<file path="src/rtl/reg_file.sv">
// 32 x 32-bit RISC-V integer register file: two combinational read ports, one synchronous write port.
// x0 reads as zero, and a same-cycle write is forwarded to any read port that addresses it.
module reg_file #(
  parameter int DATA_WIDTH = 32,
  parameter int ADDR_WIDTH = 5
) (
  input  logic                  clock,
  input  logic                  reset,
  input  logic                  wEn,
  input  logic [DATA_WIDTH-1:0] write_data,
  input  logic [ADDR_WIDTH-1:0] read_reg1,
  input  logic [ADDR_WIDTH-1:0] read_reg2,
  input  logic [ADDR_WIDTH-1:0] write_reg,
  output logic [DATA_WIDTH-1:0] read_data1,
  output logic [DATA_WIDTH-1:0] read_data2
);

  localparam int NUM_REGS = 2 ** ADDR_WIDTH;
  localparam logic [ADDR_WIDTH-1:0] ZERO_ADDR = {ADDR_WIDTH{1'b0}};
  localparam logic [DATA_WIDTH-1:0] ZERO_DATA = {DATA_WIDTH{1'b0}};

  logic [DATA_WIDTH-1:0] regs_r [NUM_REGS];
  logic                  wr_valid_s;
  logic                  fwd1_s;
  logic                  fwd2_s;

  // Writes to x0 never take effect, so gate them out once here.
  always_comb begin
    wr_valid_s = 1'b0;
    if (wEn && (write_reg != ZERO_ADDR)) begin
      wr_valid_s = 1'b1;
    end else begin
      wr_valid_s = 1'b0;
    end
  end

  // Forwarding match per read port.
  always_comb begin
    fwd1_s = 1'b0;
    fwd2_s = 1'b0;
    if (!reset && wr_valid_s) begin
      fwd1_s = (write_reg == read_reg1);
      fwd2_s = (write_reg == read_reg2);
    end else begin
      fwd1_s = 1'b0;
      fwd2_s = 1'b0;
    end
  end

  // Register storage; reset wins over a write in the same cycle.
  always_ff @(posedge clock) begin
    if (reset) begin
      for (int i = 0; i < NUM_REGS; i++) begin
        regs_r[i] <= ZERO_DATA;
      end
    end else if (wr_valid_s) begin
      regs_r[write_reg] <= write_data;
    end else begin
      regs_r[write_reg] <= regs_r[write_reg];
    end
  end

  // Read port 1.
  always_comb begin
    read_data1 = ZERO_DATA;
    if (reset || (read_reg1 == ZERO_ADDR)) begin
      read_data1 = ZERO_DATA;
    end else if (fwd1_s) begin
      read_data1 = write_data;
    end else begin
      read_data1 = regs_r[read_reg1];
    end
  end

  // Read port 2.
  always_comb begin
    read_data2 = ZERO_DATA;
    if (reset || (read_reg2 == ZERO_ADDR)) begin
      read_data2 = ZERO_DATA;
    end else if (fwd2_s) begin
      read_data2 = write_data;
    end else begin
      read_data2 = regs_r[read_reg2];
    end
  end

endmodule

</file>
<file path="config.mk">
export PLATFORM = asap7
export DESIGN_NAME = reg_file
export DESIGN_NICKNAME = d
export VERILOG_FILES = /design/src/rtl/reg_file.sv
export SDC_FILE = /design/constraint.sdc
export NUM_CORES = 2
export LEC_CHECK = 0
export BUFFER_PORTS_ARGS = -buffer_cell BUFx2_ASAP7_75t_R
export CORE_MARGIN = 1
export CORE_UTILIZATION = 65
export CORNER = WC
export CTS_BUF_LIST = BUFx8_ASAP7_75t_R
export CTS_CLUSTER_SIZE = 40
export DETAILED_ROUTE_END_ITERATION = 10
export PLACE_DENSITY = 0.94
export SYNTH_ARGS = -nofsm -noshare
export SYNTH_HDL_FRONTEND = slang
export SYNTH_SLANG_ARGS = --single-unit
</file>
<file path="constraint.sdc">
# times in ps, capacitances in fF
create_clock -name clock -period 585 [get_ports clock]
set_input_delay 87.75 -clock clock [delete_from_list [all_inputs] [get_ports clock]]
set_output_delay 87.75 -clock clock [all_outputs]
set_load 0.5 [all_outputs]
</file>
==> results.yml <==
logic_synthesis:
  async_reset_ff_share_pct: 0
  yosysWarnings: 1
  ys_seq_area_share_pct: 32.0
  ys_ff_latch: 992
  synth_top_area_cell: "DFFHQNx1"
  synthFlopType: "DFFHQNx1"
  avgSynthCellArea_um2: 0.121
  synth_cell_types: 35
  syn_area_um2: 904
  yosysTopAreaCellShare_pct: 32.0
  syn-num-nets: 7536
  postSynthCellCount: 7486
  yosys-top-cells-area: "DFFHQNx1 32%, OA21x2 14%, OA211x2 10%, NAND2x1 8.5%, OAI21x1 6.8%"
power_and_ir_drop:
  peakVddDrop_uv: 2650
  p_per_area_nw_per_um2: 3690
  power.static_leakage_nw: 14000
finish:
  drive_gt1_share_pct: 43.0
  largest_register: "regs_r"
  antenna_cells: 0
  final_nets: 7702
  reg_top3: "regs_r: 992 flops"
  final_util_pct: 70.3
  largest_reg_flops: 992
  design_area_um2: 969
  syn_to_final_growth_pct: 7.11
die:
  rows: 137
  die_area_um2: 1540
  start_util_pct: 65.6
  dieHeight_um: 39.3
  coreArea_um2: 1380
  die_w_um: 39.3
  ios: 114
sta:
  hold_violations: 0
  setup_viol: 64
  timing.fmax_mhz: 1480
  fin_skew_ps: 0
  drv_slew: 0
  relSlewSlack_pct: 12.5
  finalCritPeriodShare_pct: 116
  period_minus_slack_ps: 677
  grt_setup_unrepaired: "true"
  fin_ws_ps: -91.6
  max_slew.worst_pin.slew_ps: 280
worst_setup_path:
  crit_fanout: 2
  path_class: "reg -> out"
  crit_path_end_kind: "output port"
  crit_required_ps: 497
  cp-start-kind: "register"
  cp_data_arrival_time_ps: 589
grt:
  grt_overflow: 0
  grt_pass1_wl_um: 41900
  grt_max_degree: 132
  grt_pass1_vias: 70600
  gr-usage-all-layers_pct: 22.1
clock_network:
  cts_buffers: 117
  cts-htree-levels: 3
  clk_latency_ps: 157
  clkSlewWorstSetupHoldPaths_ps: 26
  cts_sinks: 992
  cts-root-buf: "BUFx8"
  cts_tree: "built"
  clock_path_buffers: 3
placement:
  place_worst_setup_slack_ps: -61.7
  numPortBuffers: 113
  place_congestion: 0.651
  placed_area_um2: 911
  hpwl_um: 18500
run_status:
  violations: "negative setup slack"
  status: "finished, violations left"
route:
  drc_errors: 0
  vias: 81900
  viasPerCell: 10.1
  wl_um: 29800
  drtIter0Drc: 3160
  antenna_left: 0
  dr.pass1.iters: 5
  wl_per_cell_um: 3.69
job:
  maxCapViolCount: 0
worst_hold_path:
  hp-class: "in -> reg"
## through the flow
stage	total power, mW	hold WS, ps	setup TNS (ps)	cells
finish	3.58	10.9	-3327	8086
global route	3.61	3.27	-4054	8086
CTS	3.52	0.0189	-3212	8035
detailed placement	2.27	99.6	-2774	7582
global placement	2.26	99.4	-2782	7582
floorplan	2.15	96.7	0	7486
## power by group
part	leakage [nW]	total (mW)	switching (mW)	internal [mW]
logic	10900	0.627	0.349	0.267
clock network	545	1.32	0.598	0.718
registers	2510	1.63	0.0163	1.61
## path summary, 6_finish.rpt
path              slack [ps]        endpoint  depth (start not counted)            from
setup reg to reg         320  regs_r[10][21]                          5  regs_r[10][21]
hold / removal            11  regs_r[10][23]                          2  write_data[23]
hold reg to reg          100  regs_r[13][27]                          2  regs_r[13][27]
setup / recovery         -92  read_data1[21]                          7  regs_r[25][21]
## timing repair
| item | 4_1_cts | 5_1_grt |
|---|---|---|
| hold buffers | 9 | 2 |
| gates resized for setup | 135 | 14 |
| endpoints found under the hold margin | 59 | 7 |
| pin swaps | 362 | 134 |
| setup endpoints to repair | 64 | 64 |
| gates cloned | 5 | 0 |
| setup buffers | 229 | 48 |
## placed cells by master (no fill, tap or decap), types with 19 or more instances in the layout
master / count
OA21x2: 1234
DFFHQNx1: 992
NAND2x1: 877
OA211x2: 780
INVx1: 702
OAI21x1: 527
AO32x1: 487
BUFx2: 448
AO21x1: 278
BUFx3: 260
BUFx6f: 199
OR3x1: 194
BUFx8: 161
NOR2x1: 146
AND3x1: 85
AO221x1: 83
BUFx5: 42
OA33x2: 38
OR4x1: 31
OA221x2: 25
AO33x2: 20
BUFx12f: 19
## cell families after synthesis
| kind of cell | count (synthesis) | share of synthesized area [%] |
|---|---|---|
| AND/OR/NAND/NOR | 1372 | 13.4 |
| XOR/XNOR | 10 | 0.177 |
| flip-flops | 992 | 32.0 |
| buffers and inverters | 1625 | 11.5 |
| AO/OA/AOI/OAI | 3487 | 42.9 |
## synthesized netlist by cell type, types with 2 or more instances
library cell / number
OA21x2: 1234
DFFHQNx1: 992
NAND2x1: 877
BUFx2: 796
OA211x2: 780
INVx1: 676
OAI21x1: 527
AO32x1: 487
AO21x1: 285
OR3x1: 194
NOR2x1: 146
BUFx3: 96
AND3x1: 85
AO221x1: 83
OA33x2: 38
OR4x1: 31
BUFx6f: 26
OA221x2: 25
AO33x2: 20
BUFx4f: 20
AND2x2: 17
XNOR2x2: 10
OR2x2: 9
BUFx12f: 8
AND4x1: 6
OA31x2: 6
INVx2: 2
OAI22x1: 2
OR5x1: 2
## per-layer routing
metal  wire length [µm]  part of all wire (%)  track usage, %  up-vias
M7                   46                  0.15           0.292        -
M6                  176                  0.59          0.0961       15
M5                 2250                   7.5            9.80      185
M4                 7260                    24            11.7     2216
M3                13600                    46            43.5    11200
M2                 6470                    22            43.7    41000
M1                    -                     -               -    27300
## critical path, cell delays in order (launching register included)
cell	delay [ps]
DFFHQNx1	86
INVx1	26
OA211x2	51
OR3x1	45
AO33x2	67
OR4x1	59
OA211x2	62
BUFx3	32
## area by class of cell
cell class | count | area, µm²
sequential | 992 | 289
clock buffer | 156 | 27.3
fill | 5209 | 410
inverter | 679 | 30.3
multi-input combinational | 4869 | 511
tap | 343 | 10.0
timing repair buffer | 993 | 98.1
clock inverter | 54 | 2.80
Note: power is estimated with default switching activity, not from simulation.
